===== src/rtl/sdc_pkg.sv =====
// Shared constants for the SD command-line engine: response encodings,
// frame lengths, FSM state codes and the CRC7 polynomial.
package sdc_pkg;

  localparam logic [1:0] RESP_NONE = 2'd0;
  localparam logic [1:0] RESP_48   = 2'd1;
  localparam logic [1:0] RESP_136  = 2'd2;

  localparam int CMD_LEN     = 48;
  localparam int RESP48_LEN  = 48;
  localparam int RESP136_LEN = 136;

  localparam logic [2:0] ST_IDLE = 3'd0;
  localparam logic [2:0] ST_SEND = 3'd1;
  localparam logic [2:0] ST_WAIT = 3'd2;
  localparam logic [2:0] ST_RECV = 3'd3;
  localparam logic [2:0] ST_GAP  = 3'd4;

  // x^7 + x^3 + 1 with the x^7 term implicit
  localparam logic [6:0] CRC7_POLY = 7'h09;

endpackage


===== src/rtl/sdc_crc7.sv =====
// Bit-serial CRC7 accumulator, one data bit per enabled clock, cleared to zero.
module sdc_crc7
  import sdc_pkg::*;
(
  input  logic       sd_clk,
  input  logic       sd_rst,
  input  logic       clr,
  input  logic       en,
  input  logic       din,
  output logic [6:0] crc
);

  logic [6:0] crcReg;
  logic       feedback;

  assign feedback = crcReg[6] ^ din;
  assign crc      = crcReg;

  always_ff @(posedge sd_clk) begin
    if (sd_rst || clr) begin
      crcReg <= '0;
    end else if (en) begin
      crcReg <= {crcReg[5:0], 1'b0} ^ (feedback ? CRC7_POLY : 7'h00);
    end
  end

endmodule


===== src/rtl/sdc_cmd_engine.sv =====
// SD CMD-line engine: shifts out a 48-bit command with CRC7, optionally captures
// a 48/136-bit response with timeout/CRC/end/index checks, then drives the NRC gap.
module sdc_cmd_engine
  import sdc_pkg::*;
#(
  parameter int RESP_TIMEOUT = 64,
  parameter int NRC_CYCLES   = 8,
  parameter int TO_BITS      = 7
) (
  input  logic         sd_clk,
  input  logic         sd_rst,
  input  logic         cmd_start,
  input  logic [5:0]   cmd_index,
  input  logic [31:0]  cmd_arg,
  input  logic [1:0]   resp_type,
  input  logic         crc_check_en,
  input  logic         cmd_i,
  output logic         cmd_o,
  output logic         cmd_oe,
  output logic         busy,
  output logic         done,
  output logic [127:0] resp,
  output logic [5:0]   resp_index,
  output logic         err_timeout,
  output logic         err_crc,
  output logic         err_end,
  output logic         err_index
);

  logic [2:0]         stateReg;
  logic [7:0]         bitCntReg;
  logic [TO_BITS-1:0] toCntReg;
  logic [47:0]        txShiftReg;
  logic [126:0]       rxShiftReg;
  logic [5:0]         idxReg;
  logic [1:0]         typeReg;
  logic               crcChkReg;
  logic [127:0]       respReg;
  logic [5:0]         respIdxReg;
  logic [3:0]         errReg;  // {timeout, crc, end, index}

  logic [127:0] rxFrame;
  logic [7:0]   lastBit;
  logic         sendActive;

  // Index 0 follows the transmitted frame, index 1 the received response.
  logic       crcClr [2];
  logic       crcEn  [2];
  logic       crcDin [2];
  logic [6:0] crcVal [2];

  genvar gi;
  generate
    for (gi = 0; gi < 2; gi++) begin : g_crc
      sdc_crc7 u_crc (
        .sd_clk (sd_clk),
        .sd_rst (sd_rst),
        .clr    (crcClr[gi]),
        .en     (crcEn[gi]),
        .din    (crcDin[gi]),
        .crc    (crcVal[gi])
      );
    end
  endgenerate

  // The TX CRC is fed one bit ahead of the line; the start bit (always 0)
  // leaves a zero CRC unchanged, so it needs no explicit step.
  always_comb begin
    crcClr[0] = (stateReg == ST_IDLE);
    crcEn[0]  = (stateReg == ST_SEND) && (bitCntReg < 8'(CMD_LEN - 9));
    crcDin[0] = txShiftReg[46];
    crcClr[1] = (stateReg == ST_WAIT);
    crcEn[1]  = (stateReg == ST_RECV) && (bitCntReg <= 8'(RESP48_LEN - 9));
    crcDin[1] = cmd_i;
  end

  assign rxFrame    = {rxShiftReg, cmd_i};
  assign lastBit    = (typeReg == RESP_136) ? 8'(RESP136_LEN - 1) : 8'(RESP48_LEN - 1);
  assign sendActive = (stateReg == ST_SEND) && (bitCntReg < 8'(CMD_LEN));

  assign cmd_oe      = sendActive || (stateReg == ST_GAP);
  assign cmd_o       = sendActive ? txShiftReg[47] : 1'b1;
  assign busy        = (stateReg != ST_IDLE);
  assign done        = (stateReg == ST_GAP) && (toCntReg == TO_BITS'(NRC_CYCLES - 1));
  assign resp        = respReg;
  assign resp_index  = respIdxReg;
  assign err_timeout = errReg[3];
  assign err_crc     = errReg[2];
  assign err_end     = errReg[1];
  assign err_index   = errReg[0];

  always_ff @(posedge sd_clk) begin
    if (sd_rst) begin
      stateReg   <= ST_IDLE;
      bitCntReg  <= '0;
      toCntReg   <= '0;
      txShiftReg <= '0;
      rxShiftReg <= '0;
      idxReg     <= '0;
      typeReg    <= RESP_NONE;
      crcChkReg  <= 1'b0;
      respReg    <= '0;
      respIdxReg <= '0;
      errReg     <= '0;
    end else begin
      case (stateReg)
        ST_IDLE: begin
          if (cmd_start) begin
            idxReg     <= cmd_index;
            typeReg    <= (resp_type == RESP_NONE) ? RESP_NONE :
                          (resp_type == RESP_136)  ? RESP_136 : RESP_48;
            crcChkReg  <= crc_check_en;
            errReg     <= '0;
            txShiftReg <= {2'b01, cmd_index, cmd_arg, 8'h01};
            bitCntReg  <= '0;
            stateReg   <= ST_SEND;
          end
        end
        ST_SEND: begin
          if (bitCntReg == 8'(CMD_LEN)) begin
            stateReg  <= (typeReg == RESP_NONE) ? ST_GAP : ST_WAIT;
            bitCntReg <= '0;
            toCntReg  <= '0;
          end else begin
            bitCntReg <= bitCntReg + 8'd1;
            // Bit 8 is on the line: splice CRC7 and the end bit in behind it.
            if (bitCntReg == 8'(CMD_LEN - 9))
              txShiftReg <= {crcVal[0], 1'b1, 40'b0};
            else
              txShiftReg <= {txShiftReg[46:0], 1'b0};
          end
        end
        ST_WAIT: begin
          if (!cmd_i) begin
            stateReg   <= ST_RECV;
            bitCntReg  <= 8'd1;
            rxShiftReg <= '0;
          end else if (toCntReg == TO_BITS'(RESP_TIMEOUT - 1)) begin
            errReg[3] <= 1'b1;
            stateReg  <= ST_GAP;
            toCntReg  <= '0;
          end else begin
            toCntReg <= toCntReg + 1'b1;
          end
        end
        ST_RECV: begin
          rxShiftReg <= rxFrame[126:0];
          if (bitCntReg == lastBit) begin
            stateReg  <= ST_GAP;
            bitCntReg <= '0;
            toCntReg  <= '0;
            if (typeReg == RESP_136) begin
              respReg    <= rxFrame;
              respIdxReg <= 6'h3F;
              errReg[1]  <= ~rxFrame[0];
            end else begin
              respReg    <= {96'b0, rxFrame[39:8]};
              respIdxReg <= rxFrame[45:40];
              errReg[2]  <= crcChkReg && (crcVal[1] != rxFrame[7:1]);
              errReg[1]  <= ~rxFrame[0];
              errReg[0]  <= crcChkReg && (rxFrame[45:40] != idxReg);
            end
          end else begin
            bitCntReg <= bitCntReg + 8'd1;
          end
        end
        ST_GAP: begin
          if (toCntReg == TO_BITS'(NRC_CYCLES - 1))
            stateReg <= ST_IDLE;
          else
            toCntReg <= toCntReg + 1'b1;
        end
        default: stateReg <= ST_IDLE;
      endcase
    end
  end

endmodule


===== config.mk =====
export PLATFORM = asap7
export DESIGN_NAME = sdc_cmd_engine
export DESIGN_NICKNAME = d
export VERILOG_FILES = /design/src/rtl/sdc_pkg.sv /design/src/rtl/sdc_crc7.sv /design/src/rtl/sdc_cmd_engine.sv
export SDC_FILE = /design/constraint.sdc
export NUM_CORES = 1
export LEC_CHECK = 0
export ABC_AREA = 1
export BUFFER_PORTS_ARGS = -buffer_cell BUFx2_ASAP7_75t_R
export CORE_UTILIZATION = 54
export CORNER = BC
export DETAILED_ROUTE_END_ITERATION = 7
export GPL_TIMING_DRIVEN = 0
export PLACE_DENSITY_LB_ADDON = 0.3
export SETUP_SLACK_MARGIN = 50.0
export SYNTH_ARGS = -nofsm -noshare
export SYNTH_HDL_FRONTEND = slang
export SYNTH_HIERARCHICAL = 1
export SYNTH_MINIMUM_KEEP_SIZE = 0
export SYNTH_SLANG_ARGS = --single-unit
export TNS_END_PERCENT = 10

===== constraint.sdc =====
# times in ps, capacitances in fF
create_clock -name sd_clk -period 208 [get_ports sd_clk]
set_input_delay 10.4 -clock sd_clk [delete_from_list [all_inputs] [get_ports sd_clk]]
set_output_delay 10.4 -clock sd_clk [all_outputs]
set_load 0.5 [all_outputs]

# Word level (Yosys, flattened, before mapping)
# Cells that the tools add are included.
dict set report totals {
  inputBits 45
  word_cells 119
  out_inout_bits 142
  romBits 0
  regBits 354
  latch_bits 0
  ramBits 0
  memories 0
}
dict set report classes {
  n_reduce_logical 29
  n_eq_ne 24
  shifts 0
  bitwise 5
  add_sub_neg 2
  mul 0
  n_div 0
  muxes 41
  magnitude_cmp 3
}
# operator count
set op_table {}
lappend op_table {{$pmux W127 S2} 1}
lappend op_table {{$mux W48} 3}
lappend op_table {{$mux W128} 1}
lappend op_table {{$mux W127} 1}
lappend op_table {{$pmux W48 S2} 1}
lappend op_table {{$mux W8} 5}
lappend op_table {{$mux W7} 5}
lappend op_table {{$pmux W8 S4} 1}
lappend op_table {{$pmux W7 S4} 1}
lappend op_table {{$mux W3} 8}
lappend op_table {{$eq A8 B6 Y1 const B} 2}
lappend op_table {{$lt A8 B6 Y1 const B} 2}
lappend op_table {{$pmux W3 S5} 1}
lappend op_table {{$ne A2 B2 Y1 const B} 7}
lappend op_table {{$xor A7 B7 Y7} 2}
lappend op_table {{$mux W4} 3}
lappend op_table {{$reduce_and A5 Y1} 2}
lappend op_table {{$reduce_and A3 Y1} 3}
lappend op_table {{$add A8 B1 Y8 const B} 1}
lappend op_table {{$eq A8 B8 Y1} 1}
lappend op_table {{$le A8 B6 Y1 const B} 1}
lappend op_table {{$reduce_and A4 Y1} 2}
lappend op_table {{$reduce_bool A2 Y1} 4}
lappend op_table {{$reduce_bool A4 Y1} 2}
lappend op_table {{24 further kinds} 44}

# Logic depth before layout (Yosys ltp)
# Gate-level depths: netlist (run 1).
dict set report depth {
  word_depth 5
  mapped_depth 12
  depth_no_buf 10
}

# Cells and area by module
# The synthesis (run 1) kept the hierarchy.
# module n_inst cells_per_inst area_each_um2 seq_area_each_um2
set modules_own_cells {}
lappend modules_own_cells {sdc_cmd_engine 1 1873 228.731 99.144}
lappend modules_own_cells {sdc_crc7 2 35 4.578 2.041}

# Least setup slack after synthesis (run 1)
# No wires, ideal clock.
dict set report synth_path {
  kind {flip-flop to flip-flop}
  start {register bitCntReg[4]}
  end {register g_crc[1].u_crc.crcReg[2]}
  path_slack_ps -7.0
  path_stages_with_launch 10
  required_ps 192.8
  setup_time_ps 15.2
  n_path_buf 1
  synth_period_minus_slack_ps 215.0
  t_arrival_ps 199.8
  cell_sequence {DFFHQNx1 NAND2x1 NOR2x1 INVx1 NOR2x2 INVx1 AOI21x1 BUFx6f NAND2x2 OA211x2}
}
# element line_no
set synth_lines {}
lappend synth_lines {{from (decl)} sdc_cmd_engine.sv:31} ;# logic [7:0] bitCntReg;
lappend synth_lines {{from (signal assigned)} sdc_cmd_engine.sv:125} ;# bitCntReg <= bitCntReg + 8'd1;
lappend synth_lines {{from (signal assigned)} sdc_cmd_engine.sv:164} ;# bitCntReg <= bitCntReg + 8'd1;
lappend synth_lines {{to (signal assigned)} sdc_crc7.sv:23} ;# crcReg <= {crcReg[5:0], 1'b0} ^ (feedback ? CRC7_POLY : 7'h00);
lappend synth_lines {{to (decl)} sdc_crc7.sv:13} ;# logic [6:0] crcReg;

# Final worst setup path (run 1)
dict set report layout_path {
  start {register bitCntReg[7]}
  end {register respReg[120], in the netlist resp[120]}
}
dict set report layout_between {
  elab_chain_len 2
}
# element line_no
set layout_rtl {}
lappend layout_rtl {{$eq A8 B8 Y1} sdc_cmd_engine.sv:148} ;# if (bitCntReg == lastBit) begin
lappend layout_rtl {{$reduce_and A2 Y1 (no source line)} -}
lappend layout_rtl {{to (signal assigned)} sdc_cmd_engine.sv:153} ;# respReg <= rxFrame;
lappend layout_rtl {{to (signal assigned)} sdc_cmd_engine.sv:157} ;# respReg <= {96'b0, rxFrame[39:8]};
lappend layout_rtl {{to (decl)} sdc_cmd_engine.sv:38} ;# logic [127:0] respReg;
# No other way between the ends.
# A chain may end at the register's enable or synchronous reset.

==> results of run 1 <==
registers in the layout (all words and copies together) (netlist names), 6 cells and up:
register	cells
idxReg	6
toCntReg	7
resp	128
txShiftReg	48
bitCntReg	8
rxShiftReg	127
resp_index	6
g_crc.u_crc/crc	14
power breakdown:
| part | switching (mW) | internal (mW) |
|---|---|---|
| sequential | 0.0767 | 2.79 |
| combinational | 0.969 | 0.755 |
| clock | 0.898 | 1.11 |
| total | 1.94 | 4.65 |
cell type report:
cell class	count	area, µm²
buffer	147	16.1
clock buffer	66	9.43
clock inverter	1	0.0729
fill	2184	149
inverter	365	16.5
multi-input combinational	1077	107
sequential	354	103
tap	154	4.49
timing repair buffer	388	29.4
cell usage in the layout (no fill, tap or decap), types with 5 or more instances in the layout:
cell type / count
DFFHQNx1: 348
NOR2x1: 65
OAI21x1: 15
BUFx4f: 15
BUFx4: 6
BUFx8: 37
BUFx3: 49
INVx3: 5
AO21x1: 156
AO32x1: 127
DFFHQNx2: 6
AO22x1: 39
BUFx6f: 49
OA21x2: 56
XOR2x2: 13
NOR2x2: 6
AOI21x1: 38
INVx2: 17
NAND2x2: 11
OA211x2: 44
BUFx12f: 9
BUFx2: 434
XNOR2x2: 5
INVx1: 341
NAND2x1: 86
AND2x2: 272
AND3x1: 113
kinds of logic after synthesis:
family | synth area share
and+or+nand+nor | 0.218
buffers and inverters | 0.117
AOI/OAI and AO/OA | 0.218
DFF | 0.434
xor gates and xnor gates | 0.0121
through the flow:
step / hold slack, ps / instances / utilization / worst slack (ps)
6_report: 6.49 / 2552 / 0.657 / -16.9
5_1_grt: 0.907 / 2552 / 0.657 / -22.6
4_1_cts: 0.285 / 2543 / 0.650 / -14.6
3_5_place_dp: 28.7 / 2283 / 0.589 / -24.9
3_3_place_gp: 28.9 / 2283 / 0.589 / -24.8
2_1_floorplan: 14.0 / 1943 / - / 2.85
cells in the mapped netlist, drive strengths merged, types with 38 or more instances:
master / number / area share
AO21: 157 / 0.058
OA211: 44 / 0.022
DFFHQN: 354 / 0.43
NAND2: 97 / 0.037
AOI21: 38 / 0.019
AO22: 39 / 0.022
AND3: 114 / 0.042
AO32: 127 / 0.062
BUF: 147 / 0.049
INV: 365 / 0.068
OA21: 56 / 0.024
NOR2: 71 / 0.028
AND2: 273 / 0.10
worst register-to-register path: stages (launching register included):
cell	delay, ps
DFFHQNx2	47
BUFx3	17
NOR3x1	12
NAND2x1	12
AOI21x1	15
BUFx3	19
NAND2x2	15
BUFx6f	22
BUFx6f	20
AO21x1	22
AND2x2	14
metal layers:
metal,track usage,up-vias
M1,-,7172
M2,0.269,9565
M3,0.253,1104
M4,0.0283,181
M5,0.0251,0
M6,0,0
M7,0,-
worst min path at each step:
stage	from	to	slack, ps	depth (start not counted)
floorplan	cmd_index[0]	idxReg[0]	14	2
global placement	cmd_index[0]	idxReg[0]	29	3
detailed placement	cmd_index[0]	idxReg[0]	29	3
CTS	sd_rst	g_crc[0].u_crc/crc[0]	0.3	7
global route	crc_check_en	crcChkReg	0.9	6
finish	crc_check_en	crcChkReg	6	6
timing repair:
action | CTS | global route
gates resized for setup | 127 | 59
cloned | 1 | 5
pin swaps | 10 | 25
setup endpoints to repair | 357 | 365
hold endpoints to repair | 85 | 0
hold buffers | 174 | 0
setup buffers | 18 | 4
==> impl_metrics.toml, run 1 <==
[run_status]
status = "finished with violations"
violations = "negative setup slack"

[sta]
setup_viol = 201
layout_min_cycle_time_ps = 225
skew_ps = 5.23
worstMarginPinSlew_ps = 72.4
hold_viol_final = 0
timing.final.ws_setup_ps = -16.9
slew_headroom = 0.774
fmax_ghz = 4.45
rsz0062_at_grt = "true"
min_period_over_period = 1.08
finalSetupTns_ps = -2117
slew_violations = 0

[power_and_ir_drop]
p_per_area_mw_per_mm2 = 23000
finalPower_mw = 6.60
ir_worst_vdd_uv = 9580
p_leak_nw = 204

[global_routing]
overflow = 0
grt_pass1_wl_um = 8230
grt_pass1_vias = 16248
grt_max_degree = 12
grtUsageTotal = 0.119

[clock_network]
clockBufferDepth = 3
clkSinkCount = 354
clock_latency_ps = 75
clkTransAtPathRegs_ps = 12
cts_root_buf = "BUFx4"
cts-buffers-inserted = 41
cts_tree = "done"
cts_max_level = 2

[drt]
wl_m2_um = 1980
first_iter_violations = 497
wl_m4_um = 522
totalWireLength_um = 5380
wl_m3_um = 2720
wl_per_cell_um = 2.11
drcViolationCount = 0
num_vias = 18022
highest_layer = "M5"
ant_nets = 0
drt-pass1-iter-count = 4
vias_per_cell = 7.06

[logic_synthesis]
yosysSeqAreaShare = 0.434
syn-cell-area_um2 = 238
yosysWarnings = 34
syn_inst = 1943
ys.flop_type = "DFFHQNx1"
synth_seq_cells = 354
yosysUniqueCellTypes = 36
async_flop_share = 0
synth_fp_nets = 1988
syn_area_per_cell_um2 = 0.122

[worst_setup_path]
crit_path_max_fanout = 10
path_cells = "BUFx3, NOR3x1, NAND2x1, AOI21x1, BUFx3, NAND2x2, BUFx6f, BUFx6f, AO21x1, AND2x2"
cp.arrival_ps = 291
start_kind = "flop"
timing.rr.start = "bitCntReg[7]"
crit_family = "buffers and inverters"
worstSetupStartpoint = "bitCntReg[7]"
r2r_slack_ps = -17
crit_buf_inv = 4
slowest_stage = "DFFHQNx2"
crit_required_ps = 274
timing.rr.end = "resp[120]"
max_stage_delay_ps = 47
end_kind = "flop"
crit_end = "resp[120]"
worstRegToRegCells = 10
crit_type = "flop to flop"
cp.depth = 10

[job]
maxCapViolCount = 0

[floorplan]
die_y_um = 23.0
die_area_um2 = 528
start_util = 0.546
fp.coreArea_um2 = 436
boundaryPins = 187
dieWidth_um = 23.0
core.rowCount = 77

[placed_design]
place.gp.congestion = 0.567
place_area_um2 = 256
portBuffers = 186
dp.final_hpwl_um = 3660

[final_layout]
drive_above_1_share = 0.437
area_growth_syn_to_layout_pct = 20.4
nets = 2419
diodes = 0
design_area_um2 = 286

[hold_path]
hold_path.class = "input pin to flop"
Power figures use the tool's default switching activity.
==> run 2: changes to the inputs <==
--- a/config.mk
+++ b/config.mk
@@ -7,7 +7,7 @@
 export LEC_CHECK = 0
 export ABC_AREA = 1
 export BUFFER_PORTS_ARGS = -buffer_cell BUFx2_ASAP7_75t_R
-export CORE_UTILIZATION = 54
+export CORE_UTILIZATION = 55
 export CORNER = BC
 export DETAILED_ROUTE_END_ITERATION = 7
 export GPL_TIMING_DRIVEN = 0
==> constraint.sdc (replaced) <==
# times in ps, capacitances in fF
create_clock -name sd_clk -period 240 [get_ports sd_clk]
set_input_delay 12 -clock sd_clk [delete_from_list [all_inputs] [get_ports sd_clk]]
set_output_delay 12 -clock sd_clk [all_outputs]
set_load 5 [all_outputs]
==> run 2 against run 1 <==
  * The flow now finishes without violations
  * Sequential share of layout area down 0.27 points
  * Routed wire length up 3.9%
  * Design area up 0.74%
  * Clock skew up 1.3 ps
  * Largest power group unchanged
==> impl_metrics.toml, run 2 (synthesized netlist as in run 1, its figures left out) <==
[power_and_ir_drop]
pwr-share-clk = 0.298
p_per_area_mw_per_mm2 = 20300
switchingPower_mw = 1.76
pwr-share-seq = 0.424
finalPower_mw = 5.85
p_leak_nw = 205
p_comb_frac = 0.278
ir_worst_vdd_uv = 8140
internal-power_mw = 4.09
p_sw_frac = 0.301

[drt]
ant_nets = 0
first_iter_violations = 460
totalWireLength_um = 5590
drt-pass1-iter-count = 5
drcViolationCount = 0
vias_per_cell = 7.10
wl_per_cell_um = 2.16
num_vias = 18390

[floorplan]
fp.coreArea_um2 = 426
core.rowCount = 76
boundaryPins = 187
die_area_um2 = 520
dieWidth_um = 22.8
die_y_um = 22.8
start_util = 0.559

[worst_setup_path]
crit_path_max_fanout = 3
start_kind = "flop"
crit_type = "flop to output pin"
timing.rr.start = "stateReg[0]"
worstSetupStartpoint = "stateReg[0]"
cp.arrival_ps = 215
crit_required_ps = 228
end_kind = "output pin"

[sta]
slew_headroom = 0.748
worstMarginPinSlew_ps = 80.7
fmax_ghz = 4.40
setup_viol = 0
fin_worst_hold_slack_ps = 8.31
slew_violations = 0
rsz0062_at_grt = "true"
min_period_over_period = 0.946
layout_min_cycle_time_ps = 227
finalSetupTns_ps = 0
skew_ps = 6.56
hold_viol_final = 0

[clock_network]
clkSinkCount = 354
cts_tree = "done"
clock_latency_ps = 77
clockBufferDepth = 3
cts-buffers-inserted = 41
cts_max_level = 2
cts_root_buf = "BUFx4"
clkTransAtPathRegs_ps = 12

[final_layout]
final_common_cell = "BUFx2"
largest_reg_flops = 128
diodes = 0
utilization = 0.678
nets = 2457
final_cell_mix = "BUFx2, INVx1, DFFHQNx1"
drive_above_1_share = 0.446
area_growth_syn_to_layout_pct = 21.3

[placed_design]
place.gp.congestion = 0.578
portBuffers = 186
dp.final_hpwl_um = 3670

[job]
maxCapViolCount = 0

[hold_path]
hold_start = "cmd_index[3]"
hold_path.class = "input pin to flop"

[global_routing]
overflow = 0
grt_pass1_vias = 16991
grtUsageTotal = 0.127
grt_max_degree = 12
grt_pass1_wl_um = 8490

[run_status]
status = "finished clean"
run 2: cell types whose count changed in the layout (fill, tap and decap cells not counted), sizes merged:
cell  previous run  this run
BUF            601       639
NOR2            71        72
run 2: metal layers:
metal	wire, µm	share of wire	GRT usage	vias to the layer above
M3	2760	0.49	0.265	1227
M1	-	-	-	7249
M6	1	0.00018	0	4
M5	227	0.041	0.0323	4
M7	9	0.0016	0.00197	-
M4	579	0.10	0.0307	220
M2	2020	0.36	0.288	9686
run 2: worst max-delay path, stage by stage, from the launching register on:
cell and delay (ps):
DFFHQNx1 39, BUFx6f 15, INVx5 5, OR3x1 23, BUFx6f 16, INVx3 5, AND3x1 18, BUFx3 17
run 2: metrics by stage:
| stage | cells | setup WS, ps | instance area [µm²] |
|---|---|---|---|
| final | 2589 | 12.9 | 288 |
| after detailed placement | 2281 | 2.35 | 256 |
| after CTS | 2552 | 11.8 | 284 |
| after global placement | 2281 | 5.78 | 256 |
| after global routing | 2589 | 4.54 | 288 |
| after floorplan | 1943 | 34.8 | 238 |
run 2: repair_timing:
item                                    CTS  global route
hold endpoints to repair                 85             2
setup buffers                            23            28
endpoints found under the setup margin  350           354
gates cloned                              9             7
resized for setup                        80            59
hold buffers                            171             2
pin swaps                                 8            31
run 2: cell type report:
cell class,instances,area [µm²]
inverters,365,16.4
clock buffers,67,9.42
multi-input cells,1078,108
repair buffers,425,33.1
flip-flops and latches,354,103
plain buffers,147,14.2
clock inverters,1,0.0729
well taps,152,4.43
fillers,2132,137
run 2: final timing paths:
kind         slack [ps]             end  depth (start not counted)
min reg2reg          43  txShiftReg[46]                          1
min                   8       idxReg[3]                          7
max reg2reg          13    bitCntReg[4]                         10
max                  13            done                          7
run 2: power by group through the flow:
stage | sequential [mW] | clock [mW] | combinational, mW
after floorplan | 2.54 | 0 | 1.13
after global placement | 2.55 | 0 | 1.29
after detailed placement | 2.55 | 0 | 1.31
after CTS | 2.48 | 1.75 | 1.44
after global routing | 2.48 | 1.82 | 1.68
final | 2.48 | 1.74 | 1.63
